## config.mk

```make
export PLATFORM = asap7
export DESIGN_NAME = ace_rd_arbiter_flat
export DESIGN_NICKNAME = d
export VERILOG_FILES = /design/src/rtl/ace_rd_arbiter_if.sv /design/src/rtl/ace_rd_arbiter.sv /design/src/flat_wrapper.sv
export SDC_FILE = /design/constraint.sdc
export NUM_CORES = 1
export LEC_CHECK = 0
export ABC_CLOCK_PERIOD_IN_PS = 214
export BUFFER_PORTS_ARGS = -buffer_cell BUFx2_ASAP7_75t_R
export CORE_AREA = 1 1 18.1 18.3
export CORNER = BC
export CTS_BUF_LIST = BUFx8_ASAP7_75t_R
export DETAILED_ROUTE_END_ITERATION = 12
export DIE_AREA = 0 0 19.1 19.3
export PLACE_DENSITY = 0.6
export SKIP_CTS_REPAIR_TIMING = 1
export SYNTH_ARGS = -nofsm -noshare
export SYNTH_HDL_FRONTEND = slang
export SYNTH_SLANG_ARGS = --single-unit
export TNS_END_PERCENT = 10
```

## constraint.sdc

```tcl
# times in ps, capacitances in fF
create_clock -name clk -period 214 [get_ports clk]
set_input_delay 10.7 -clock clk [delete_from_list [all_inputs] [get_ports clk]]
set_output_delay 10.7 -clock clk [all_outputs]
set_load 10 [all_outputs]
```

## src/rtl/ace_rd_arbiter_if.sv

```systemverilog
// ACE read channel bundle (AR, R and RACK) shared by the requester and downstream sides.
// "master" issues read requests, "slave" accepts them and returns R beats.
interface ace_rd_arbiter_if #(
  parameter int ADDR_WIDTH = 32,
  parameter int DATA_WIDTH = 128
);
  logic                  arvalid;
  logic                  arready;
  logic [ADDR_WIDTH-1:0] araddr;
  logic [7:0]            arlen;
  logic [2:0]            arsize;
  logic [1:0]            arburst;
  logic                  rvalid;
  logic                  rready;
  logic [DATA_WIDTH-1:0] rdata;
  logic [3:0]            rresp;
  logic                  rlast;
  logic                  rack;

  modport master (
    output arvalid, araddr, arlen, arsize, arburst, rready, rack,
    input  arready, rvalid, rdata, rresp, rlast
  );

  modport slave (
    input  arvalid, araddr, arlen, arsize, arburst, rready, rack,
    output arready, rvalid, rdata, rresp, rlast
  );
endinterface

```

## src/rtl/ace_rd_arbiter.sv

```systemverilog
// Round-robin arbiter sharing one downstream ACE read path between IFU (s0) and LSU (s1).
// A single transaction is in flight at a time; R beats are steered back to the granted port.
module ace_rd_arbiter #(
  parameter int ADDR_WIDTH = 32,
  parameter int DATA_WIDTH = 128
) (
  input  logic                   clk,
  input  logic                   rst,
  ace_rd_arbiter_if.slave        s0,
  ace_rd_arbiter_if.slave        s1,
  ace_rd_arbiter_if.master       m,
  output logic                   busy
);

  typedef enum logic [1:0] {
    IDLE = 2'd0,
    ADDR = 2'd1,
    DATA = 2'd2
  } state_e;

  state_e                state_q, state_d;
  logic                  grant_q, grant_d;
  logic                  prio_q, prio_d;
  logic                  arvalid_q, arvalid_d;
  logic                  rack_win_q, rack_win_d;
  logic [ADDR_WIDTH-1:0] araddr_q, araddr_d;
  logic [7:0]            arlen_q, arlen_d;
  logic [2:0]            arsize_q, arsize_d;
  logic [1:0]            arburst_q, arburst_d;

  logic                  grant;
  logic                  s0_arready, s1_arready;
  logic                  s0_rvalid, s1_rvalid;
  logic                  m_rready, m_rack;

  always_comb begin
    state_d    = state_q;
    grant_d    = grant_q;
    prio_d     = prio_q;
    arvalid_d  = arvalid_q;
    rack_win_d = 1'b0;
    araddr_d   = araddr_q;
    arlen_d    = arlen_q;
    arsize_d   = arsize_q;
    arburst_d  = arburst_q;
    s0_arready = 1'b0;
    s1_arready = 1'b0;
    s0_rvalid  = 1'b0;
    s1_rvalid  = 1'b0;
    m_rready   = 1'b0;
    m_rack     = 1'b0;
    grant      = (s0.arvalid && s1.arvalid) ? prio_q : s1.arvalid;

    unique case (state_q)
      IDLE: begin
        // rack window stays open one cycle so a late acknowledge still reaches downstream
        m_rack = rack_win_q & (grant_q ? s1.rack : s0.rack);
        if (s0.arvalid || s1.arvalid) begin
          s0_arready = ~grant;
          s1_arready = grant;
          araddr_d   = grant ? s1.araddr  : s0.araddr;
          arlen_d    = grant ? s1.arlen   : s0.arlen;
          arsize_d   = grant ? s1.arsize  : s0.arsize;
          arburst_d  = grant ? s1.arburst : s0.arburst;
          grant_d    = grant;
          prio_d     = ~grant;
          arvalid_d  = 1'b1;
          state_d    = ADDR;
        end
      end
      ADDR: begin
        if (m.arready) begin
          arvalid_d = 1'b0;
          state_d   = DATA;
        end
      end
      DATA: begin
        s0_rvalid = ~grant_q & m.rvalid;
        s1_rvalid =  grant_q & m.rvalid;
        m_rready  = grant_q ? s1.rready : s0.rready;
        m_rack    = grant_q ? s1.rack   : s0.rack;
        if (m.rvalid && m_rready && m.rlast) begin
          state_d    = IDLE;
          rack_win_d = 1'b1;
        end
      end
      default: state_d = IDLE;
    endcase
  end

  always_ff @(posedge clk) begin
    if (rst) begin
      state_q    <= IDLE;
      grant_q    <= 1'b0;
      prio_q     <= 1'b0;
      arvalid_q  <= 1'b0;
      rack_win_q <= 1'b0;
      araddr_q   <= '0;
      arlen_q    <= '0;
      arsize_q   <= '0;
      arburst_q  <= '0;
    end else begin
      state_q    <= state_d;
      grant_q    <= grant_d;
      prio_q     <= prio_d;
      arvalid_q  <= arvalid_d;
      rack_win_q <= rack_win_d;
      araddr_q   <= araddr_d;
      arlen_q    <= arlen_d;
      arsize_q   <= arsize_d;
      arburst_q  <= arburst_d;
    end
  end

  assign s0.arready = s0_arready;
  assign s1.arready = s1_arready;
  assign s0.rvalid  = s0_rvalid;
  assign s1.rvalid  = s1_rvalid;
  assign s0.rdata   = m.rdata;
  assign s1.rdata   = m.rdata;
  assign s0.rresp   = m.rresp;
  assign s1.rresp   = m.rresp;
  assign s0.rlast   = m.rlast;
  assign s1.rlast   = m.rlast;

  assign m.arvalid  = arvalid_q;
  assign m.araddr   = araddr_q;
  assign m.arlen    = arlen_q;
  assign m.arsize   = arsize_q;
  assign m.arburst  = arburst_q;
  assign m.rready   = m_rready;
  assign m.rack     = m_rack;

  assign busy = (state_q != IDLE);

endmodule

```

## src/flat_wrapper.sv

```systemverilog
// flat-port wrapper written by rule: the top's interface ports become plain ports
module ace_rd_arbiter_flat 
#(
  parameter int ADDR_WIDTH = 32,
  parameter int DATA_WIDTH = 128
)
  (clk, rst, busy, s0_arvalid, s0_araddr, s0_arlen, s0_arsize, s0_arburst, s0_rready, s0_rack, s0_arready, s0_rvalid, s0_rdata, s0_rresp, s0_rlast, s1_arvalid, s1_araddr, s1_arlen, s1_arsize, s1_arburst, s1_rready, s1_rack, s1_arready, s1_rvalid, s1_rdata, s1_rresp, s1_rlast, m_arvalid, m_araddr, m_arlen, m_arsize, m_arburst, m_rready, m_rack, m_arready, m_rvalid, m_rdata, m_rresp, m_rlast);
  ace_rd_arbiter_if #(.ADDR_WIDTH(ADDR_WIDTH), .DATA_WIDTH(DATA_WIDTH)) s0_i ();
  ace_rd_arbiter_if #(.ADDR_WIDTH(ADDR_WIDTH), .DATA_WIDTH(DATA_WIDTH)) s1_i ();
  ace_rd_arbiter_if #(.ADDR_WIDTH(ADDR_WIDTH), .DATA_WIDTH(DATA_WIDTH)) m_i ();
  input  logic clk;
  input  logic rst;
  output logic busy;
  input wire logic [$bits(s0_i.arvalid)-1:0] s0_arvalid;
  input wire logic [$bits(s0_i.araddr)-1:0] s0_araddr;
  input wire logic [$bits(s0_i.arlen)-1:0] s0_arlen;
  input wire logic [$bits(s0_i.arsize)-1:0] s0_arsize;
  input wire logic [$bits(s0_i.arburst)-1:0] s0_arburst;
  input wire logic [$bits(s0_i.rready)-1:0] s0_rready;
  input wire logic [$bits(s0_i.rack)-1:0] s0_rack;
  output wire logic [$bits(s0_i.arready)-1:0] s0_arready;
  output wire logic [$bits(s0_i.rvalid)-1:0] s0_rvalid;
  output wire logic [$bits(s0_i.rdata)-1:0] s0_rdata;
  output wire logic [$bits(s0_i.rresp)-1:0] s0_rresp;
  output wire logic [$bits(s0_i.rlast)-1:0] s0_rlast;
  input wire logic [$bits(s1_i.arvalid)-1:0] s1_arvalid;
  input wire logic [$bits(s1_i.araddr)-1:0] s1_araddr;
  input wire logic [$bits(s1_i.arlen)-1:0] s1_arlen;
  input wire logic [$bits(s1_i.arsize)-1:0] s1_arsize;
  input wire logic [$bits(s1_i.arburst)-1:0] s1_arburst;
  input wire logic [$bits(s1_i.rready)-1:0] s1_rready;
  input wire logic [$bits(s1_i.rack)-1:0] s1_rack;
  output wire logic [$bits(s1_i.arready)-1:0] s1_arready;
  output wire logic [$bits(s1_i.rvalid)-1:0] s1_rvalid;
  output wire logic [$bits(s1_i.rdata)-1:0] s1_rdata;
  output wire logic [$bits(s1_i.rresp)-1:0] s1_rresp;
  output wire logic [$bits(s1_i.rlast)-1:0] s1_rlast;
  output wire logic [$bits(m_i.arvalid)-1:0] m_arvalid;
  output wire logic [$bits(m_i.araddr)-1:0] m_araddr;
  output wire logic [$bits(m_i.arlen)-1:0] m_arlen;
  output wire logic [$bits(m_i.arsize)-1:0] m_arsize;
  output wire logic [$bits(m_i.arburst)-1:0] m_arburst;
  output wire logic [$bits(m_i.rready)-1:0] m_rready;
  output wire logic [$bits(m_i.rack)-1:0] m_rack;
  input wire logic [$bits(m_i.arready)-1:0] m_arready;
  input wire logic [$bits(m_i.rvalid)-1:0] m_rvalid;
  input wire logic [$bits(m_i.rdata)-1:0] m_rdata;
  input wire logic [$bits(m_i.rresp)-1:0] m_rresp;
  input wire logic [$bits(m_i.rlast)-1:0] m_rlast;
  assign s0_i.arvalid = s0_arvalid;
  assign s0_i.araddr = s0_araddr;
  assign s0_i.arlen = s0_arlen;
  assign s0_i.arsize = s0_arsize;
  assign s0_i.arburst = s0_arburst;
  assign s0_i.rready = s0_rready;
  assign s0_i.rack = s0_rack;
  assign s0_arready = s0_i.arready;
  assign s0_rvalid = s0_i.rvalid;
  assign s0_rdata = s0_i.rdata;
  assign s0_rresp = s0_i.rresp;
  assign s0_rlast = s0_i.rlast;
  assign s1_i.arvalid = s1_arvalid;
  assign s1_i.araddr = s1_araddr;
  assign s1_i.arlen = s1_arlen;
  assign s1_i.arsize = s1_arsize;
  assign s1_i.arburst = s1_arburst;
  assign s1_i.rready = s1_rready;
  assign s1_i.rack = s1_rack;
  assign s1_arready = s1_i.arready;
  assign s1_rvalid = s1_i.rvalid;
  assign s1_rdata = s1_i.rdata;
  assign s1_rresp = s1_i.rresp;
  assign s1_rlast = s1_i.rlast;
  assign m_arvalid = m_i.arvalid;
  assign m_araddr = m_i.araddr;
  assign m_arlen = m_i.arlen;
  assign m_arsize = m_i.arsize;
  assign m_arburst = m_i.arburst;
  assign m_rready = m_i.rready;
  assign m_rack = m_i.rack;
  assign m_i.arready = m_arready;
  assign m_i.rvalid = m_rvalid;
  assign m_i.rdata = m_rdata;
  assign m_i.rresp = m_rresp;
  assign m_i.rlast = m_rlast;
  ace_rd_arbiter #(.ADDR_WIDTH(ADDR_WIDTH), .DATA_WIDTH(DATA_WIDTH)) u_core (.clk(clk), .rst(rst), .s0(s0_i), .s1(s1_i), .m(m_i), .busy(busy));
endmodule
```

==> results of run 1 <==
routing by layer:
metal / track usage [%] / vias up
M7: 1.06 / -
M6: 3.09 / 16
M5: 3.52 / 209
M4: 2.30 / 316
M3: 7.55 / 301
M2: 9.99 / 1992
M1: - / 1534
power by group through the flow:
stage / Combinational, W / Sequential (W) / Clock (W)
detailed placement: 0.000531 / 0.000451 / 0
global placement: 0.000529 / 0.000451 / 0
global route: 0.000575 / 0.000440 / 0.000259
CTS: 0.000532 / 0.000439 / 0.000245
floorplan: 0.000869 / 0.000450 / 0
finish: 0.000552 / 0.000438 / 0.000240
final cells by class:
cell class                      count  share of cell area, %
Multi-Input combinational cell    206                   34.1
Timing Repair Buffer              220                   28.1
Sequential cell                    51                   25.6
Tap cell                          126                   6.33
Inverter                           53                   3.99
Clock buffer                        5                   1.51
Clock inverter                      3                  0.251
through the flow:
stage          power [W]  std cells
3_3_place_gp    0.000981        603
3_5_place_dp    0.000982        603
2_1_floorplan    0.00132        607
5_1_grt          0.00127        664
6_report         0.00123        664
4_1_cts          0.00122        611
worst max-delay path: stages, from the launching register on:
cell	delay, ps
DFFHQNx2	47
OA211x2	33
BUFx4f	25
AND2x2	22
BUFx2	25
cell families after synthesis:
| family | after synthesis | share of synthesized area, % |
|---|---|---|
| DFF | 51 | 25.2 |
| AOI/OAI and AO/OA | 144 | 24.3 |
| and+or+nand+nor | 62 | 9.32 |
| buffers and inverters | 350 | 41.2 |
Yosys cell counts, drive strengths merged:
library cell,instances
AOI211,1
AOI21,3
OA211,3
DFFHQN,51
NOR2,1
AO22,2
AND3,47
BUF,297
OR3,2
AO222,1
NAND2,2
INV,53
OAI21,1
AND4,1
OA21,86
AND2,9
AO21,47
worst paths after layout:
check        slack (ps)             endpoint  cells after the start
min               -0.06    u_core.rack_win_q                      3
max                   8           s0_arready                      4
max reg2reg          50  u_core.m.araddr[31]                      5
min reg2reg          48        u_core.prio_q                      1
state kept, by name (all words and copies together), names as in the netlist:
name               count
u_core.rack_win_q      1
u_core.m.arvalid       1
u_core.m.arlen         8
u_core.state_q         2
u_core.m.arburst       2
u_core.prio_q          1
u_core.grant_q         1
u_core.m.araddr       32
u_core.m.arsize        3
==> qor.yml, run 1 <==
detailed_place_hpwl_mm: 1.25
core_area_sq_um: 290
p_clk_share_pct: 19.5
htree_levels: 2
port_buffers: 155
first_iter_violations: 61
routed_wl_mm: 1.69
cts-root-buf: "BUFx8"
fp.dieH_um: 19.3
hold_path.startpoint: "s1_rready"
synth_area_leaders: "BUFx2 (35%), DFFHQNx1 (25%), OA21x2 (15%), AND3x1 (7.0%), AO21x1 (7.0%)"
p_leak_nw: 33.7
fin_skew_ps: 2.24
most-common-layout-cells: "BUFx2 (206), OA21x2 (86), INVx1 (55)"
ys_warn_count: 1
yosys_register_bits: 51
hold_ws_ps: -0.0616
place.gp.congestion: 0.533
cts.clk_slew.worst_paths_ps: 16
period_needed_ps: 206
intPower_w: 0.000761
hold_viol: 1
fin_crit_sh_pct: 96.5
ir_drop_mv: 3.35
synth_top_area_share_pct: 35.2
grt_start_max_net_pins: 43
grt_usage_pct: 5.14
cts.sinks: 51
cp-end-kind: "primary output"
fmax_mhz: 4840
via_per_inst: 6.58
grt_overflow_total: 0
diodes: 0
max_cap_violations: 0
cts-buffers-inserted: 5
initial_utilization_pct: 20.3
num-fill-cells: 1255
cts_tree: "built"
firstDrtPassIters: 4
rsz0062_at_grt: "no"
highest_layer: "M7"
boundaryPins: 552
p_comb_share_pct: 44.9
clkLatencyLatePin_ps: 39
slew_viol_final: 0
die_area_sq_um: 369
m4_length_um: 178
p_seq_share_pct: 35.6
syn2layout_area_growth_pct: -1.53
yosysTopAreaCell: "BUFx2"
clockBufferDepth: 2
timing.rr.start: "u_core.prio_q"
synthDistinctLibCells: 20
crit_type: "reg2out"
drc: 0
vias: 4368
drtAntennaViolNets: 0
design_area_sq_um: 58.0
syn_inst: 607
worstPathArrival_ps: 196
setup_tns_ps: 0
slew_headroom_pct: 73.0
yosysSeqAreaShare_pct: 25.2
multi_input_area_sq_um: 19.8
violations: "negative hold slack"
route.layer.m2.wl_um: 594
hp-class: "in2reg"
synthesis.area_sq_um: 58.9
seq_area_sq_um: 14.9
outcome: "complete, but fails checks"
grt_pass1_vias: 3854
core.rowCount: 63
dr_wl_m3_um: 559
synth_nets: 840
setup_viol: 0
postPlaceCellArea_sq_um: 53.1
synth_area_per_cell_sq_um: 0.0971
final_common_cell: "BUFx2"
die_w_um: 19.1
p_switching_w: 0.000470
powerDensity_nw_per_um2: 21200
crit_start: "u_core.state_q[0]"
grt_pass1_wl_mm: 2.25
layout-drive-gt1-share_pct: 60.6
final_util_pct: 20.0
cp_max_fo: 26
startpoint_type: "flip-flop"
worstMarginPinSlew_ps: 86.4
nets: 770
setup_ws_ps: 7.54
switching_share_pct: 38.2
cp.required_ps: 203
routedWlPerCell_um: 2.55
dp_slack_ps: 36.1
No activity file was read; power rests on OpenSTA's default activity.
==> run 2, diff against run 1 <==
ABC_AREA = 1   (was not set)
CAP_MARGIN = 20   (was not set)
CORE_AREA = 1 1 18 18.2   (was 1 1 18.1 18.3)
DIE_AREA = 0 0 19 19.2   (was 0 0 19.1 19.3)
PLACE_DENSITY = 0.62   (was 0.6)
==> qor.yml, run 2 <==
outcome: "complete, but fails checks"
violations: "negative hold slack"
cts_tree: "built"
crit_path_cell_trace: "NAND2x2, AND2x2, NOR2x2, BUFx2"
period_needed_ps: 203
diodes: 0
synth_top_cells_by_count: "BUFx2 (272), AOI21x1 (94), INVx1 (59), DFFHQNx1 (51), NAND2x1 (51)"
crit_slowest_cell: "DFFHQNx1"
layout-drive-gt1-share_pct: 51.3
grt_pass1_wl_mm: 2.23
cts.clk_slew.worst_paths_ps: 16
place.gp.congestion: 0.529
fmax_mhz: 4920
via_per_inst: 5.95
clockBufferDepth: 2
yosysTopAreaCell: "BUFx2"
hp-class: "in2reg"
cp_max_fo: 6
syn2layout_area_growth_pct: 9.42
cts-buffers-inserted: 5
drc: 0
hold_viol: 39
synth_top_area_share_pct: 31.3
vias: 4531
slew_headroom_pct: 71.5
worstPathArrival_ps: 193
die_w_um: 19
synth_nets: 851
grt_overflow_total: 0
ys_warn_count: 1
hold_ws_ps: -6.54
cp.required_ps: 203
fp.dieH_um: 19.2
grt_pass1_vias: 3918
startpoint_type: "flip-flop"
first_iter_violations: 23
syn_inst: 618
clkLatencyLatePin_ps: 39
slew_viol_final: 0
rsz0062_at_grt: "no"
core.rowCount: 63
fin_skew_ps: 2.36
die_area_sq_um: 365
port_buffers: 155
yosys_register_bits: 51
min_path_cells: 3
boundaryPins: 552
ir_drop_mv: 4.55
initial_utilization_pct: 21.9
core_area_sq_um: 288
max_cap_violations: 0
worstMarginPinSlew_ps: 91.3
grt_usage_pct: 5.09
fin_crit_sh_pct: 95.0
async_flop_share_pct: 0
most-common-layout-cells: "BUFx2 (282), AOI21x1 (94), INVx1 (59)"
cts.sinks: 51
routed_wl_mm: 1.69
path_depth: 4
multi_input_area_sq_um: 23.5
setup_tns_ps: 0
cp-end-kind: "primary output"
finalPower_w: 0.00136
r2r.worst_path.cells: 7
yosysMostFrequentCell: "BUFx2"
cts-root-buf: "BUFx8"
synth_flop_cell: "DFFHQNx1"
powerDensity_nw_per_um2: 19600
synth_area_leaders: "BUFx2 (31%), DFFHQNx1 (24%), AOI21x1 (17%), OAI21x1 (8.7%), NAND2x1 (7.1%)"
largest_reg_flops: 32
setup_viol: 0
crit_type: "reg2out"
firstDrtPassIters: 2
nets: 868
synth_area_per_cell_sq_um: 0.102
detailed_place_hpwl_mm: 1.25
yosysSeqAreaShare_pct: 23.5
drtAntennaViolNets: 0
final_common_cell: "BUFx2"
slowest_delay_ps: 54
synthDistinctLibCells: 24
critical-path-top-delay-family: "simple AND/OR/NAND/NOR gates"
seq_area_sq_um: 14.9
routedWlPerCell_um: 2.21
htree_levels: 2
path_buf_inv: 1
num-fill-cells: 1270
synthesis.area_sq_um: 63.3
p_leak_nw: 37.2
grt_start_max_net_pins: 49
==> run 2: cell count changes after synthesis, sizes merged, moves of 44 or more <==
cell / change
AND3: -44
AO21: -46
AOI21: +91
NAND2: +51
OA21: -85
OAI21: +46
==> run 2: per-stage QoR <==
stage	instance area, sq um	hold slack (ps)	utilization [%]	std cells	worst slack (ps)
4_1_cts	59.1	-17.3	20.5	630	-28.8
3_5_place_dp	57.8	21.7	20.0	622	16.7
6_report	69.2	-6.54	24.0	762	10.7
2_1_floorplan	63.3	14.8	-	618	37.4
3_3_place_gp	57.8	21.7	20.0	622	11.7
5_1_grt	69.2	-6.98	24.0	762	0.190
==> run 2: where the power goes <==
group	leakage, nW	switching, W	internal (W)
combinational	27.8	0.000408	0.000227
sequential	8.23	0.0000153	0.000424
clock	1.13	0.000135	0.000151
==> run 2: cell families after synthesis <==
group                  count (synthesis)  synth area share, %
flip-flops                            51                 23.5
AO/OA/AOI/OAI                        147                 27.3
AND/OR/NAND/NOR                       67                 9.72
buffers and inverters                353                 39.5
==> run 2: path summary, 6_finish.rpt <==
kind / end / slack (ps) / startpoint
setup / recovery: s0_arready / 11 / u_core.prio_q
hold / removal: u_core.state_q[1] / -7 / m_arready
setup reg to reg: u_core.m.araddr[23] / 15 / u_core.prio_q
hold reg to reg: u_core.m.arvalid / 48 / u_core.m.arvalid
==> run 2: area by class of cell <==
class	instances	area share [%]
clock buffer	7	1.77
clock inverter	1	0.126
inverter	62	4.06
multi-input combinational	214	33.9
sequential	51	21.5
tap	126	5.31
timing repair buffer	301	33.3
==> run 2: worst reg2reg max path: stages, from the launching register on <==
cell and delay, ps:
DFFHQNx1 54, NAND2x2 22, AND2x2 31, INVx4 19
BUFx3 31, AOI21x1 16, AOI21x1 8, BUFx2 15
==> run 2: metal layers <==
layer | up-vias | wire (um) | GRT usage [%] | share of wire (%)
M1 | 1688 | - | - | -
M2 | 2063 | 528 | 9.04 | 31
M3 | 254 | 641 | 7.96 | 38
M4 | 322 | 161 | 2.36 | 9.5
M5 | 198 | 237 | 4.05 | 14
M6 | 6 | 117 | 3.79 | 6.9
M7 | - | 1 | 0 | 0.059
==> run 3, diff against run 2 <==
ABC_CLOCK_PERIOD_IN_PS = 260   (was 214)
CORE_AREA = 1 1 18.1 18.3   (was 1 1 18 18.2)
DIE_AREA = 0 0 19.1 19.3   (was 0 0 19 19.2)
GPL_ROUTABILITY_DRIVEN = 0   (was not set)
clock period = 260 ps   (was 214 ps; I/O delays follow)
==> qor.yml, run 3 (synthesis gave the netlist of run 2 again) <==
powerDensity_nw_per_um2: 16100
crit_path_cell_trace: "NAND2x2, AND2x2, BUFx6f, NAND2x1, INVx1, BUFx2"
worstPathArrival_ps: 226
most-common-layout-cells: "BUFx2 (282), AOI21x1 (94), INVx1 (59)"
cts.clk_slew.worst_paths_ps: 16
rsz0062_at_grt: "no"
boundaryPins: 552
cp_max_fo: 9
multi_input_area_sq_um: 23.4
intPower_w: 0.000638
m4_length_um: 170
first_iter_violations: 56
diodes: 0
layout-drive-gt1-share_pct: 50.6
worstMarginPinSlew_ps: 124
fp.dieH_um: 19.3
p_seq_share_pct: 33.0
grt_pass1_vias: 3919
fmax_mhz: 4190
r2r.worst_path.cells: 7
clkLatencyLatePin_ps: 38
clockBufferDepth: 2
startpoint_type: "flip-flop"
slew_headroom_pct: 61.4
core_area_sq_um: 290
timing.rr.start: "u_core.state_q[1]"
p_comb_share_pct: 47.0
port_buffers: 155
syn2layout_area_growth_pct: 7.83
hold_ws_ps: 0.280
crit_type: "reg2out"
hold_viol: 0
cts.sinks: 51
crit_start: "u_core.prio_q"
setup_viol: 0
cts-buffers-inserted: 5
grt_start_max_net_pins: 49
period_needed_ps: 239
slowest_delay_ps: 55
p_clk_share_pct: 20.0
routedWlPerCell_um: 2.18
die_w_um: 19.1
reg2reg_setup_slack_ps: 46
cts_tree: "built"
num-fill-cells: 1275
route.layer.m2.wl_um: 505
cts-root-buf: "BUFx8"
outcome: "finished clean"
largest_reg_flops: 32
drc: 0
finalPower_w: 0.00110
hp-class: "in2reg"
p_switching_w: 0.000458
drtAntennaViolNets: 0
seq_area_sq_um: 14.9
r2r-end: "u_core.m.araddr[2]"
die_area_sq_um: 369
crit_slowest_cell: "DFFHQNx1"
fin_crit_sh_pct: 91.9
nets: 864
firstDrtPassIters: 2
p_leak_nw: 36.0
slew_viol_final: 0
initial_utilization_pct: 21.8
switching_share_pct: 41.8
vias: 4513
dr_wl_m3_um: 653
detailed_place_hpwl_mm: 1.23
final_common_cell: "BUFx2"
max_cap_violations: 0
grt_overflow_total: 0
grt_pass1_wl_mm: 2.22
fin_skew_ps: 1.49
grt_usage_pct: 4.95
endpoint: "s1_arready"
ir_drop_mv: 2.61
htree_levels: 2
cp.required_ps: 247
routed_wl_mm: 1.65
core.rowCount: 63
via_per_inst: 5.95
setup_tns_ps: 0
cp-end-kind: "primary output"
run 3: changes by cell type in the layout (fill, tap and decap cells not counted), sizes merged:
cell / change
BUF: -5
INV: +1
run 3: worst min-delay path by stage:
stage,slack [ps],cells after the start,endpoint,from
after floorplan,17,2,u_core.m.arlen[5],s0_arlen[5]
after global placement,26,0,s0_rdata[119],m_rdata[119]
after detailed placement,26,0,s0_rdata[119],m_rdata[119]
after CTS,-14,3,u_core.m.araddr[5],s0_araddr[5]
after global routing,-0.5,4,u_core.m.araddr[16],s1_araddr[16]
final,0.3,4,u_core.m.araddr[16],s1_araddr[16]
run 3: power by group through the flow:
| stage | Clock (W) | Sequential [W] | Combinational (W) |
|---|---|---|---|
| after floorplan | 0 | 0.000370 | 0.000731 |
| after global placement | 0 | 0.000371 | 0.000458 |
| final | 0.000220 | 0.000362 | 0.000514 |
| after global routing | 0.000235 | 0.000363 | 0.000539 |
| after CTS | 0.000226 | 0.000362 | 0.000460 |
| after detailed placement | 0 | 0.000371 | 0.000459 |
run 3: metal layers:
metal / track usage [%] / share of wire (%)
M2: 8.93 / 31
M3: 8.17 / 40
M7: 0 / 0
M5: 3.42 / 14
M4: 2.40 / 10
M6: 3.14 / 5.8
run 3: cell type report:
type	instances	area share, %
inverter	62	4.10
clock buffer	6	1.54
timing repair buffer	297	32.6
sequential	51	21.8
tap	126	5.38
clock inverter	2	0.192
multi-input combinational	214	34.3
run 3: per-stage QoR:
step	worst slack, ps	instance area [sq um]	std cells	util, %
final	21.1	68.2	758	23.5
after floorplan	83.4	63.3	618	-
after global placement	63.0	57.8	623	19.9
after global routing	9.60	68.2	758	23.5
after CTS	18.9	59.0	631	20.3
after detailed placement	59.0	57.8	623	19.9
run 3: critical path: cells and delay by family (launching register included):
| kind | cells | cell delay (ps) |
|---|---|---|
| simple gates | 3 | 68 |
| buf+inv | 3 | 58 |
| flops | 1 | 55 |
